[src/rtl/tft_spi_sched_pkg.sv]
// Shared constants for the TFT SPI word scheduler: FSM encoding, word geometry, D/C levels.
package tft_spi_sched_pkg;

  localparam int unsigned WORD_W = 16;
  localparam int unsigned CNT_W  = 4;

  localparam logic DC_CMD  = 1'b0;
  localparam logic DC_DATA = 1'b1;

  localparam logic [1:0] StIdle  = 2'd0;
  localparam logic [1:0] StShift = 2'd1;
  localparam logic [1:0] StGap   = 2'd2;

  localparam logic [CNT_W-1:0] LastBit = CNT_W'(WORD_W - 1);

endpackage

[src/rtl/tft_spi_arb.sv]
// Two-port word arbiter with pixel-burst lock; grants are combinational with the valids.
module tft_spi_arb #(
  parameter bit CMD_PRIORITY = 1'b1
) (
  input  logic SPI_CLK,
  input  logic reset,
  input  logic grant_en,
  input  logic cmd_valid,
  input  logic pix_valid,
  input  logic pix_last,
  output logic cmd_ready,
  output logic pix_ready,
  output logic burst_lock
);

  logic lock_q, lock_d;

  always_comb begin
    cmd_ready = 1'b0;
    pix_ready = 1'b0;
    if (grant_en) begin
      if (lock_q) begin
        // Inside a burst the command port is frozen out until the last pixel word.
        pix_ready = pix_valid;
      end else if (cmd_valid && pix_valid) begin
        cmd_ready = CMD_PRIORITY;
        pix_ready = !CMD_PRIORITY;
      end else begin
        cmd_ready = cmd_valid;
        pix_ready = pix_valid;
      end
    end
  end

  always_comb begin
    lock_d = lock_q;
    if (pix_ready) lock_d = !pix_last;
  end

  always_ff @(negedge SPI_CLK or negedge reset) begin
    if (!reset) lock_q <= 1'b0;
    else        lock_q <= lock_d;
  end

  assign burst_lock = lock_q;

endmodule

[src/rtl/tft_spi_sched.sv]
// Schedules command and pixel words onto a TFT SPI serializer; all state moves on the
// falling SPI_CLK edge so the serializer can sample word_data/bit_cnt on the rising edge.
module tft_spi_sched
  import tft_spi_sched_pkg::*;
#(
  parameter int unsigned GAP_CYCLES   = 2,
  parameter int unsigned CMD_PRIORITY = 1
) (
  input  logic              SPI_CLK,
  input  logic              reset,
  input  logic              cmd_valid,
  input  logic [WORD_W-1:0] cmd_data,
  input  logic              cmd_dc,
  output logic              cmd_ready,
  input  logic              pix_valid,
  input  logic [WORD_W-1:0] pix_data,
  input  logic              pix_last,
  output logic              pix_ready,
  output logic [WORD_W-1:0] word_data,
  output logic [CNT_W-1:0]  bit_cnt,
  output logic              tft_cs_n,
  output logic              tft_dc,
  output logic              busy,
  output logic              burst_done
);

  localparam logic [CNT_W-1:0] GapLoad = CNT_W'(GAP_CYCLES - 1);

  logic [1:0]        state_q, state_d;
  logic [CNT_W-1:0]  cnt_q, cnt_d;
  logic [CNT_W-1:0]  gap_q, gap_d;
  logic [WORD_W-1:0] word_q, word_d;
  logic              dc_q, dc_d;
  logic              last_q, last_d;
  logic              done_q, done_d;
  logic              grant_en, accept, burst_lock;

  // Readies are gated by reset so nothing can be accepted while it is held low.
  assign grant_en = reset &&
                    ((state_q == StIdle) || ((state_q == StShift) && (cnt_q == LastBit)));
  assign accept   = cmd_ready || pix_ready;

  tft_spi_arb #(
    .CMD_PRIORITY (CMD_PRIORITY != 0)
  ) u_arb (
    .SPI_CLK    (SPI_CLK),
    .reset      (reset),
    .grant_en   (grant_en),
    .cmd_valid  (cmd_valid),
    .pix_valid  (pix_valid),
    .pix_last   (pix_last),
    .cmd_ready  (cmd_ready),
    .pix_ready  (pix_ready),
    .burst_lock (burst_lock)
  );

  always_comb begin
    state_d = state_q;
    cnt_d   = cnt_q;
    gap_d   = gap_q;
    word_d  = word_q;
    dc_d    = dc_q;
    last_d  = last_q;
    done_d  = (state_q == StShift) && (cnt_q == LastBit) && last_q;
    if (accept) begin
      state_d = StShift;
      cnt_d   = '0;
      word_d  = pix_ready ? pix_data : cmd_data;
      dc_d    = pix_ready ? DC_DATA : cmd_dc;
      last_d  = pix_ready && pix_last;
    end else begin
      case (state_q)
        StShift: begin
          if (cnt_q != LastBit) begin
            cnt_d = cnt_q + 1'b1;
          end else if (!burst_lock) begin
            state_d = StGap;
            cnt_d   = '0;
            gap_d   = GapLoad;
          end
        end
        StGap: begin
          if (gap_q == '0) state_d = StIdle;
          else             gap_d   = gap_q - 1'b1;
        end
        default: ;
      endcase
    end
  end

  always_ff @(negedge SPI_CLK or negedge reset) begin
    if (!reset) begin
      state_q <= StIdle;
      cnt_q   <= '0;
      gap_q   <= '0;
      word_q  <= '0;
      dc_q    <= DC_CMD;
      last_q  <= 1'b0;
      done_q  <= 1'b0;
    end else begin
      state_q <= state_d;
      cnt_q   <= cnt_d;
      gap_q   <= gap_d;
      word_q  <= word_d;
      dc_q    <= dc_d;
      last_q  <= last_d;
      done_q  <= done_d;
    end
  end

  assign word_data  = word_q;
  assign bit_cnt    = cnt_q;
  assign tft_dc     = dc_q;
  assign tft_cs_n   = (state_q != StShift);
  assign busy       = (state_q != StIdle);
  assign burst_done = done_q;

endmodule

[config.mk]
export PLATFORM = asap7
export DESIGN_NAME = tft_spi_sched
export DESIGN_NICKNAME = d
export VERILOG_FILES = /design/src/rtl/tft_spi_sched_pkg.sv /design/src/rtl/tft_spi_arb.sv /design/src/rtl/tft_spi_sched.sv
export SDC_FILE = /design/constraint.sdc
export NUM_CORES = 1
export LEC_CHECK = 0
export BUFFER_PORTS_ARGS = -buffer_cell BUFx4_ASAP7_75t_R
export CAP_MARGIN = 10
export CORE_AREA = 0.5 0.5 7.7 7.9
export CORNER = TC
export DETAILED_ROUTE_END_ITERATION = 8
export DIE_AREA = 0 0 8.2 8.4
export GPL_ROUTABILITY_DRIVEN = 0
export PLACE_DENSITY_LB_ADDON = 0.08
export SYNTH_ARGS = -nofsm -noshare
export SYNTH_HDL_FRONTEND = slang
export SYNTH_SLANG_ARGS = --single-unit
export TNS_END_PERCENT = 20
[constraint.sdc]
# times in ps, capacitances in fF
create_clock -name SPI_CLK -period 380 [get_ports SPI_CLK]
set_input_delay 19 -clock SPI_CLK [delete_from_list [all_inputs] [get_ports SPI_CLK]]
set_output_delay 19 -clock SPI_CLK [all_outputs]
set_load 2 [all_outputs]
; ---- Word level (Yosys, flattened, before mapping)
; Index checks and enable logic that the tools add are counted.
; W data, S select, Z words.
[totals]
ff_bits = 30
inputBits = 38
output_inout_bits = 26
wordCells = 61
[classes]
n_addsub = 2
eq_ne = 12
mux = 21
bitwise_logic = 1
n_reduce_logical = 17
[op_table]
columns = operator, count
row1 = $mux W4, 7
row2 = $mux W16, 1
row3 = $ne A3 B3 Y1 const B, 4
row4 = $mux W2, 4
row5 = $pmux W4 S2, 1
row6 = $mux W1, 7
row7 = $ne A2 B2 Y1 const B, 3
row8 = $reduce_bool A2 Y1, 3
row9 = $logic_and A1 B1 Y1, 5
row10 = $reduce_and A5 Y1, 1
row11 = $add A4 B1 Y4 const B, 1
row12 = $eq A4 B4 Y1 const B, 1
row13 = $logic_not A4 Y1, 1
row14 = $ne A4 B4 Y1 const B, 1
row15 = $pmux W2 S2, 1
row16 = $reduce_and A4 Y1, 1
row17 = $sub A4 B1 Y4 const B, 1
row18 = $reduce_bool A3 Y1, 1
row19 = $eq A2 B1 Y1 const B, 1
row20 = $eq A2 B2 Y1 const B, 1
row21 = $logic_not A2 Y1, 1
row22 = $logic_or A1 B1 Y1, 2
row23 = $ne A2 B1 Y1 const B, 1
row24 = $reduce_and A2 Y1, 1
row25 = 2 further kinds, 2

; ---- Longest topological paths before layout
; Gate-level depths: netlist of the first run.
[logic_depth]
word_depth = 8
mapped_depth = 8
mapped_depth_nobuf = 6

; ---- Cells and area by module
; Synthesis of the first run repeated with hierarchy kept, for this count alone.
[hier_totals]
cells_unflattened = 192
hier_area_um2 = 24.757
[modules_own_cells]
columns = mod, n_inst, cells_per_inst, area_per_inst_um2, seq_area_each_um2
row1 = tft_spi_sched, 1, 182, 23.634, 10.993
row2 = tft_spi_arb, 1, 10, 1.123, 0.379

==> impl_metrics.ini, run 1 <==
[setup_path]
cp_data_arrival_time_ps = 451
crit_path_cell_trace = OR3x2, OAI21x1, AND5x2, BUFx6f
timing_worst_setup_path_type = reg -> out
crit_path_start_kind = flop
timing.critical_path.required_ps = 361
regToRegSetupSlack_ps = 87
cp_slowest_stage_delay_ps = 60
critPathMaxFanout = 4
cp.buffers_inverters = 1
setup.worst_path.end_class = output pin
critical-path-top-delay-family = simple AND/OR/NAND/NOR gates
rr_startpoint = state_q[1]
setup.worst_path.start = bit_cnt[2]
ff_to_ff_path_depth = 8
worst_r2r_endpoint = bit_cnt[2]
cpMaxStageDelayCell = DFFASRHQNx1

[grt]
pin_count_of_the_biggest_net_entering_global_routing = 29
grt_pass1_vias = 2222
grt-ovfl-total = 0
overall_global_routing_resource_usage = 0.109
grt_pass1_wl_um = 917

[yosys]
avgSynthCellArea_um2 = 0.149
post_synth_inst_count = 166
yosys_warnings = 1
synthesis.area_um2 = 24.7
synth.distinct_cells = 30
synth-seq-area-share = 0.461
ys_ff_latch = 30

[place]
placement.io_buffers = 63
post_placement_cell_count = 331
dp_hpwl_um = 387
post-place-ws_ps = -32.2

[die]
num_rows = 27
die_h_um = 8.40
initial_core_util = 0.475
die_w_um = 8.20
fp.dieArea_um2 = 68.9
io_pins = 64
placeableCoreArea_um2 = 52.0

[layout]
final-instance-count-excl-fill = 380
final_layout_size_suffix_gt1_frac = 0.408
flow.area_growth_from_synthesis_pct = 62.4
nNetsFinal = 363
final_util = 0.771
antenna-diode-count = 0

[clocking]
cts-buffers-inserted = 5
clockBufferDepth = 2
cts_tree = built
cts-root-buf = BUFx2
clkTransAtPathRegs_ps = 14
clock_sinks = 30
clock_latency_ps = 70
ctsHtreeMaxLevel = 2

[sta]
final_setup_violating_endpoints = 8
grt_setup_unrepaired = true
final-max-slew-violation-count = 0
tightest_slew_ps = 83.6
fin_ws_ps = -90.3
finalHoldWorstSlack_ps = 56.3
finalHoldViolations = 0
worst_clock_skew_ps = 9.99
worst_slew_margin_rel = 0.739
finalSetupTns_ps = -312

[min_path]
timing.hold.worst.class = reg -> reg
holdPathStages = 1
holdCritStartpoint = word_data[5]
worstHoldEndpoint = word_data[5]

[detailed_routing]
wl_um = 566
final_antenna_net_count = 0
drc = 0
first_pass_iters = 3
drt-wirelength-per-cell_um = 1.49
vias_per_cell = 5.90
drtIter0Drc = 50
vias = 2241

[power_and_ir_drop]
p_leak_uw = 0.0344
power-per-cell-area_mw_per_mm2 = 17100
vdd.ir_drop.worst_mv = 3.59

[run_status]
failed_checks = setup timing
run_status = finished with violations

[run]
timing.max_cap.violations = 0
[cells in the final DEF, fill, tap and decap left out, types with 2 or more instances in the layout]
cell and n:
BUFx4f 17, BUFx4 38, AND2x2 4, AOI22x1 16, INVx2 3, DFFASRHQNx1 30
OA21x2 3, AOI21x1 19, OA211x2 3, NAND2x2 3, AO21x1 4, AND3x1 4
TIEHIx1 30, BUFx2 5, INVx1 51, BUFx6f 18, OR3x1 6, OAI22x1 2
NAND2x1 23, BUFx3 29, INVx3 4, NOR2x1 3
[state kept, by name (all words and copies together) (netlist names)]
| signal | cells |
|---|---|
| bit_cnt | 4 |
| burst_done | 1 |
| gap_q | 4 |
| last_q | 1 |
| state_q | 2 |
| tft_dc | 1 |
| u_arb.burst_lock | 1 |
| word_data | 16 |
[worst max-delay path by stage]
stage | endpoint | slack (ps) | cells past startpoint
2_1_floorplan | pix_ready | -58 | 5
3_3_place_gp | cmd_ready | -30 | 4
3_5_place_dp | cmd_ready | -32 | 4
4_1_cts | cmd_ready | -90 | 4
5_1_grt | cmd_ready | -99 | 4
6_report | cmd_ready | -90 | 4
[layout make-up]
type | instances | area, µm²
clock buffer | 6 | 0.802
clock inverter | 32 | 1.46
multi-input combinational | 99 | 11.2
timing repair buffer | 102 | 11.0
sequential | 30 | 11.4
tap | 54 | 1.57
fill | 281 | 11.9
tie | 30 | 1.31
inverter | 27 | 1.36
[power breakdown]
part           internal (µW)  total [µW]  switching, µW
sequential               165         201           36.2
clock                   55.0         119           64.0
combinational            200         364            164
total                    420         684            264
[kinds of logic (layout without fill, tap and decap cells)]
family / Yosys count / after routing / share of synthesized area
AOI/OAI and AO/OA: 51 / 51 / 0.261
buffers and inverters: 36 / 167 / 0.0898
xor gates and xnor gates: 1 / 1 / 0.00650
and+or+nand+nor: 47 / 47 / 0.180
DFF: 30 / 30 / 0.461
other: 1 / 30 / 0.00177
[cell usage after synthesis]
cell type    number  area, µm²
AOI22x1          16       2.33
AND2x2            4      0.350
AND5x1            1      0.117
DFFASRHQNx1      30       11.4
AND5x2            1      0.292
INVx1            26       1.14
NOR2x1            3      0.262
AO32x1            1      0.117
OR3x2             1      0.102
OAI22x1           2      0.292
AND3x1            4      0.350
AND4x1            1      0.102
INVx2             1     0.0583
OR3x1             6      0.525
TIEHIx1           1     0.0437
BUFx3             4      0.350
AOI21x1          19       2.22
XNOR2x2           1      0.160
BUFx12f           1      0.262
OA211x2           3      0.350
OAI21x1           1      0.117
NAND2x2           1      0.146
BUFx6f            1      0.146
BUFx2             2      0.146
INVx6             1      0.117
OA21x2            3      0.306
AOI221x1          1      0.204
NAND2x1          25       2.19
AO21x1            4      0.350
AO221x2           1      0.160
[layer usage]
layer / wire (µm) / global-route usage
M2: 187 / 0.215
M3: 281 / 0.210
M4: 71 / 0.0572
M5: 24 / 0.0568
M6: 0 / 0
M7: 0 / 0
[stage by stage]
step                      total power, µW  cell area [µm²]
after CTS                             662             39.4
after detailed placement              527             35.7
after floorplan                       403             25.9
after global routing                  709             40.1
after global placement                525             35.7
final                                 684             40.1
[timing repair]
action | in CTS | in global routing
setup buffers | 7 | 6
endpoints found under the setup margin | 15 | 25
pin swaps | 6 | 4
gates resized for setup | 34 | 10
hold buffers | 0 | 0
(Power assumes the default switching activity.)
==> inputs of run 2 (changes only) <==
--- a/config.mk
+++ b/config.mk
@@ -7,10 +7,10 @@
 export LEC_CHECK = 0
 export BUFFER_PORTS_ARGS = -buffer_cell BUFx4_ASAP7_75t_R
 export CAP_MARGIN = 10
-export CORE_AREA = 0.5 0.5 7.7 7.9
+export CORE_AREA = 0.5 0.5 8.5 8.7
 export CORNER = TC
 export DETAILED_ROUTE_END_ITERATION = 8
-export DIE_AREA = 0 0 8.2 8.4
+export DIE_AREA = 0 0 9 9.2
 export GPL_ROUTABILITY_DRIVEN = 0
 export PLACE_DENSITY_LB_ADDON = 0.08
 export SYNTH_ARGS = -nofsm -noshare
==> impl_metrics.ini, run 2 (synthesis gave the netlist of run 1 again) <==
[die]
initial_core_util = 0.384
placeableCoreArea_um2 = 64.3
die_h_um = 9.20
io_pins = 64
num_rows = 30
die_w_um = 9
fp.dieArea_um2 = 82.8

[grt]
pin_count_of_the_biggest_net_entering_global_routing = 31
grt_pass1_vias = 2133
overall_global_routing_resource_usage = 0.0818
grt-ovfl-total = 0
grt_pass1_wl_um = 866

[sta]
worst_clock_skew_ps = 7.39
finalSetupTns_ps = -249
final_setup_violating_endpoints = 8
tightest_slew_ps = 91.0
grt_setup_unrepaired = true
final-max-slew-violation-count = 0
worst_slew_margin_rel = 0.716
fin_ws_ps = -81.7
finalHoldViolations = 0

[layout]
nNetsFinal = 357
final_layout_size_suffix_gt1_frac = 0.388
mostFrequentLayoutCells = INVx1, BUFx4, DFFASRHQNx1, TIEHIx1, NAND2x1
antenna-diode-count = 0
layout.cells.most_common = INVx1
flow.area_growth_from_synthesis_pct = 59.2
largest_register_ffs = 16

[detailed_routing]
first_pass_iters = 2
vias = 2130
wl_um = 513
final_antenna_net_count = 0
routed-wl-m4_um = 53
vias_per_cell = 5.61
drtIter0Drc = 26
m3RoutedLength_um = 238
drt-wirelength-per-cell_um = 1.35
wirelength_m2_um = 193
drc = 0

[setup_path]
setup.worst_path.end_class = output pin
regToRegSetupSlack_ps = 96
ff_to_ff_path_depth = 8
rr_startpoint = bit_cnt[1]
crit_path_cell_trace = OR3x2, OAI21x1, AND5x2, BUFx6f
cp.buffers_inverters = 1
timing_worst_setup_path_type = reg -> out
cp_slowest_stage_delay_ps = 61
cpMaxStageDelayCell = DFFASRHQNx1
critPathMaxFanout = 3
cp_data_arrival_time_ps = 443
crit_path_start_kind = flop
critical-path-top-delay-family = simple AND/OR/NAND/NOR gates
timing.critical_path.required_ps = 361
worst_r2r_endpoint = gap_q[1]
cp.depth = 4

[min_path]
holdCritStartpoint = word_data[6]
holdPathStages = 1
timing.hold.worst.class = reg -> reg
worstHoldEndpoint = word_data[6]

[place]
post-place-ws_ps = -28.1
dp_hpwl_um = 386
placement.io_buffers = 63

[power_and_ir_drop]
vdd.ir_drop.worst_mv = 2.81
power-per-cell-area_mw_per_mm2 = 16300
total_power_uw = 640
p_leak_uw = 0.0332

[clocking]
clock_sinks = 30
cts_tree = built
ctsHtreeMaxLevel = 2
clkTransAtPathRegs_ps = 13
post_cts_hold_buffer_count = 0
clock_latency_ps = 66
cts-buffers-inserted = 5
cts-root-buf = BUFx2
clockBufferDepth = 2

[run]
timing.max_cap.violations = 0

[run_status]
run_status = finished with violations
failed_checks = setup timing
-- run 2: cell types whose count changed in the layout (fill, tap and decap cells not counted) --
cell and delta:
BUFx3 -6, INVx3 -3, BUFx6f -2, INVx1 +2, BUFx10 +1, BUFx24 -1
BUFx4 +1, BUFx4f +1, INVx2 +1, NAND2x1 +1, NAND2x2 -1
-- run 2: what timing repair did --
item / in CTS / in global routing
resized for setup: 23 / 13
setup endpoints to repair: 12 / 25
setup buffers: 2 / 4
pin swaps: 4 / 0
-- run 2: stage by stage --
step	util	cell area [µm²]	instances	hold WS (ps)
2_1_floorplan	-	25.9	195	55.2
3_3_place_gp	0.560	36.0	337	56.7
3_5_place_dp	0.560	36.0	337	57.0
4_1_cts	0.602	38.7	376	56.7
5_1_grt	0.611	39.3	380	57.8
6_report	0.611	39.3	380	56.6
-- run 2: worst max path at each step --
stage | start | endpoint | slack [ps]
5_1_grt | bit_cnt[2] | cmd_ready | -92
3_3_place_gp | bit_cnt[2] | cmd_ready | -27
2_1_floorplan | bit_cnt[1] | pix_ready | -58
6_report | bit_cnt[1] | cmd_ready | -82
4_1_cts | bit_cnt[1] | cmd_ready | -83
3_5_place_dp | bit_cnt[3] | cmd_ready | -28
-- run 2: layer usage --
layer	up-vias	part of all wire	GRT usage
M1	833	-	-
M2	1111	0.38	0.179
M3	135	0.46	0.140
M4	51	0.10	0.0466
M5	0	0.055	0.0437
M6	0	0	0
M7	-	0	0
-- run 2: report_power, final --
| group | switching [µW] | internal, µW | total (µW) |
|---|---|---|---|
| sequential | 36.3 | 165 | 201 |
| combinational | 155 | 185 | 340 |
| clock | 59.2 | 39.2 | 98.5 |
-- run 2: worst register-to-register path: stages (launching register included) --
cell and delay [ps]:
DFFASRHQNx1 61, OR3x2 42, OAI21x1 22, BUFx6f 23, BUFx3 19, NAND2x1 18, BUFx6f 24, OA211x2 37
OAI22x1 14
-- run 2: final cells by class --
type	instances	area, µm²
clock buffer	6	0.569
clock inverter	32	1.43
fill	369	25.0
inverter	27	1.31
multi-input combinational	99	11.1
sequential	30	11.4
tap	60	1.75
tie	30	1.31
timing repair buffer	96	10.4
==> inputs of run 3 (changes only) <==
--- a/config.mk
+++ b/config.mk
@@ -7,12 +7,13 @@
 export LEC_CHECK = 0
 export BUFFER_PORTS_ARGS = -buffer_cell BUFx4_ASAP7_75t_R
 export CAP_MARGIN = 10
-export CORE_AREA = 0.5 0.5 8.5 8.7
+export CORE_AREA = 0.5 0.5 7.6 7.8
 export CORNER = TC
+export CTS_BUF_LIST = BUFx8_ASAP7_75t_R BUFx16f_ASAP7_75t_R
 export DETAILED_ROUTE_END_ITERATION = 8
-export DIE_AREA = 0 0 9 9.2
+export DIE_AREA = 0 0 8.1 8.3
 export GPL_ROUTABILITY_DRIVEN = 0
-export PLACE_DENSITY_LB_ADDON = 0.08
+export PLACE_DENSITY = 0.79
 export SYNTH_ARGS = -nofsm -noshare
 export SYNTH_HDL_FRONTEND = slang
 export SYNTH_SLANG_ARGS = --single-unit
==> impl_metrics.ini, run 3 (synthesis gave the netlist of run 1 again) <==
[run_status]
run_status = finished with violations
failed_checks = setup timing

[detailed_routing]
final_antenna_net_count = 0
m3RoutedLength_um = 283
drtIter0Drc = 36
top_layer_used = M5
wirelength_m2_um = 179
routed-wl-m4_um = 65
wl_um = 558
vias = 2198
drt-wirelength-per-cell_um = 1.49
first_pass_iters = 3
vias_per_cell = 5.88
drc = 0

[sta]
worst_clock_skew_ps = 5.54
grt_setup_unrepaired = true
finalHoldWorstSlack_ps = 56.5
worst_slew_margin_rel = 0.765
finalHoldViolations = 0
tightest_slew_ps = 75.3
final-max-slew-violation-count = 0
final_setup_violating_endpoints = 8
fin_ws_ps = -77.3

[setup_path]
crit_path_start_kind = flop
setup.worst_path.end_class = output pin
timing_worst_setup_path_type = reg -> out
timing.critical_path.required_ps = 361
cp_data_arrival_time_ps = 438
critPathMaxFanout = 2

[layout]
flow.area_growth_from_synthesis_pct = 61.2
final_util = 0.807
largest_register_ffs = 16
final_layout_size_suffix_gt1_frac = 0.398
nNetsFinal = 359
n_fill_cell = 225
antenna-diode-count = 0
mostFrequentLayoutCells = BUFx4, INVx1, DFFASRHQNx1, TIEHIx1, NAND2x1
layout.cells.most_common = BUFx4

[run]
timing.max_cap.violations = 0

[power_and_ir_drop]
vdd.ir_drop.worst_mv = 3.40
p_leak_uw = 0.0346
power-per-cell-area_mw_per_mm2 = 17000

[die]
num_rows = 26
die_h_um = 8.30
die_w_um = 8.10
initial_core_util = 0.501
placeableCoreArea_um2 = 49.3
io_pins = 64
fp.dieArea_um2 = 67.2

[min_path]
timing.hold.worst.class = reg -> reg

[grt]
grt_pass1_wl_um = 897
pin_count_of_the_biggest_net_entering_global_routing = 26
grt_pass1_vias = 2192
overall_global_routing_resource_usage = 0.106
grt-ovfl-total = 0

[clocking]
post_cts_hold_buffer_count = 0
cts-root-buf = BUFx8
clock_sinks = 30
clock_latency_ps = 63
ctsHtreeMaxLevel = 2
cts-buffers-inserted = 5
cts_tree = built
clkTransAtPathRegs_ps = 10
clockBufferDepth = 2

[place]
dp_hpwl_um = 377
placement.io_buffers = 63
post-place-ws_ps = -28.4
run 3: cell types whose count changed in the layout (fill, tap and decap cells not counted), sizes merged:
cell	change
INV	+1
BUF	+1
run 3: cell type report:
class,instances,area (µm²),area share
timing repair buffer,98,10.7,0.270
sequential,30,11.4,0.286
clock buffer,5,0.875,0.0220
multi-input combinational,99,11.1,0.279
tie,30,1.31,0.0330
inverter,27,1.39,0.0348
tap,52,1.52,0.0381
clock inverter,33,1.49,0.0374
run 3: layer usage:
layer | global-route usage | vias to the layer above
M7 | 0 | -
M4 | 0.0557 | 46
M6 | 0 | 0
M1 | - | 837
M5 | 0.0591 | 0
M3 | 0.200 | 172
M2 | 0.213 | 1143
run 3: critical path, stage by stage (launching register included):
cell and delay, ps:
DFFASRHQNx1 61, OR3x2 41, OAI21x1 20, AND5x2 44, BUFx6f 19
run 3: path summary, 6_finish.rpt:
check                                       from           end  slack [ps]  cells past startpoint
worst max-delay path                  bit_cnt[3]     cmd_ready         -77                      4
worst min-delay path                word_data[8]  word_data[8]          56                      1
worst max register to register  u_arb.burst_lock  word_data[1]         101                      7
worst min register to register      word_data[8]  word_data[8]          56                      1
max in group asynchronous                  reset      gap_q[2]         155                      3
min in group asynchronous                  reset    bit_cnt[2]         166                      2
run 3: timing repair:
item / 4_1_cts / 5_1_grt
pin swaps: 6 / 3
gates resized for setup: 25 / 9
endpoints found under the setup margin: 8 / 10
gates cloned: 0 / 0
setup buffers: 3 / 4
run 3: report_power, final:
group	internal, µW	total, µW	switching [µW]
registers	165	202	36.7
clock network	60.3	123	62.5
logic	193	351	159
run 3: per-stage QoR:
stage	std cells	setup TNS, ps	area, µm²	total power [µW]
global route	374	-293	39.8	700
finish	374	-262	39.8	676
global placement	330	-483	36.0	526
CTS	370	-211	39.1	654
detailed placement	330	-519	36.0	529
floorplan	195	-134	25.9	403
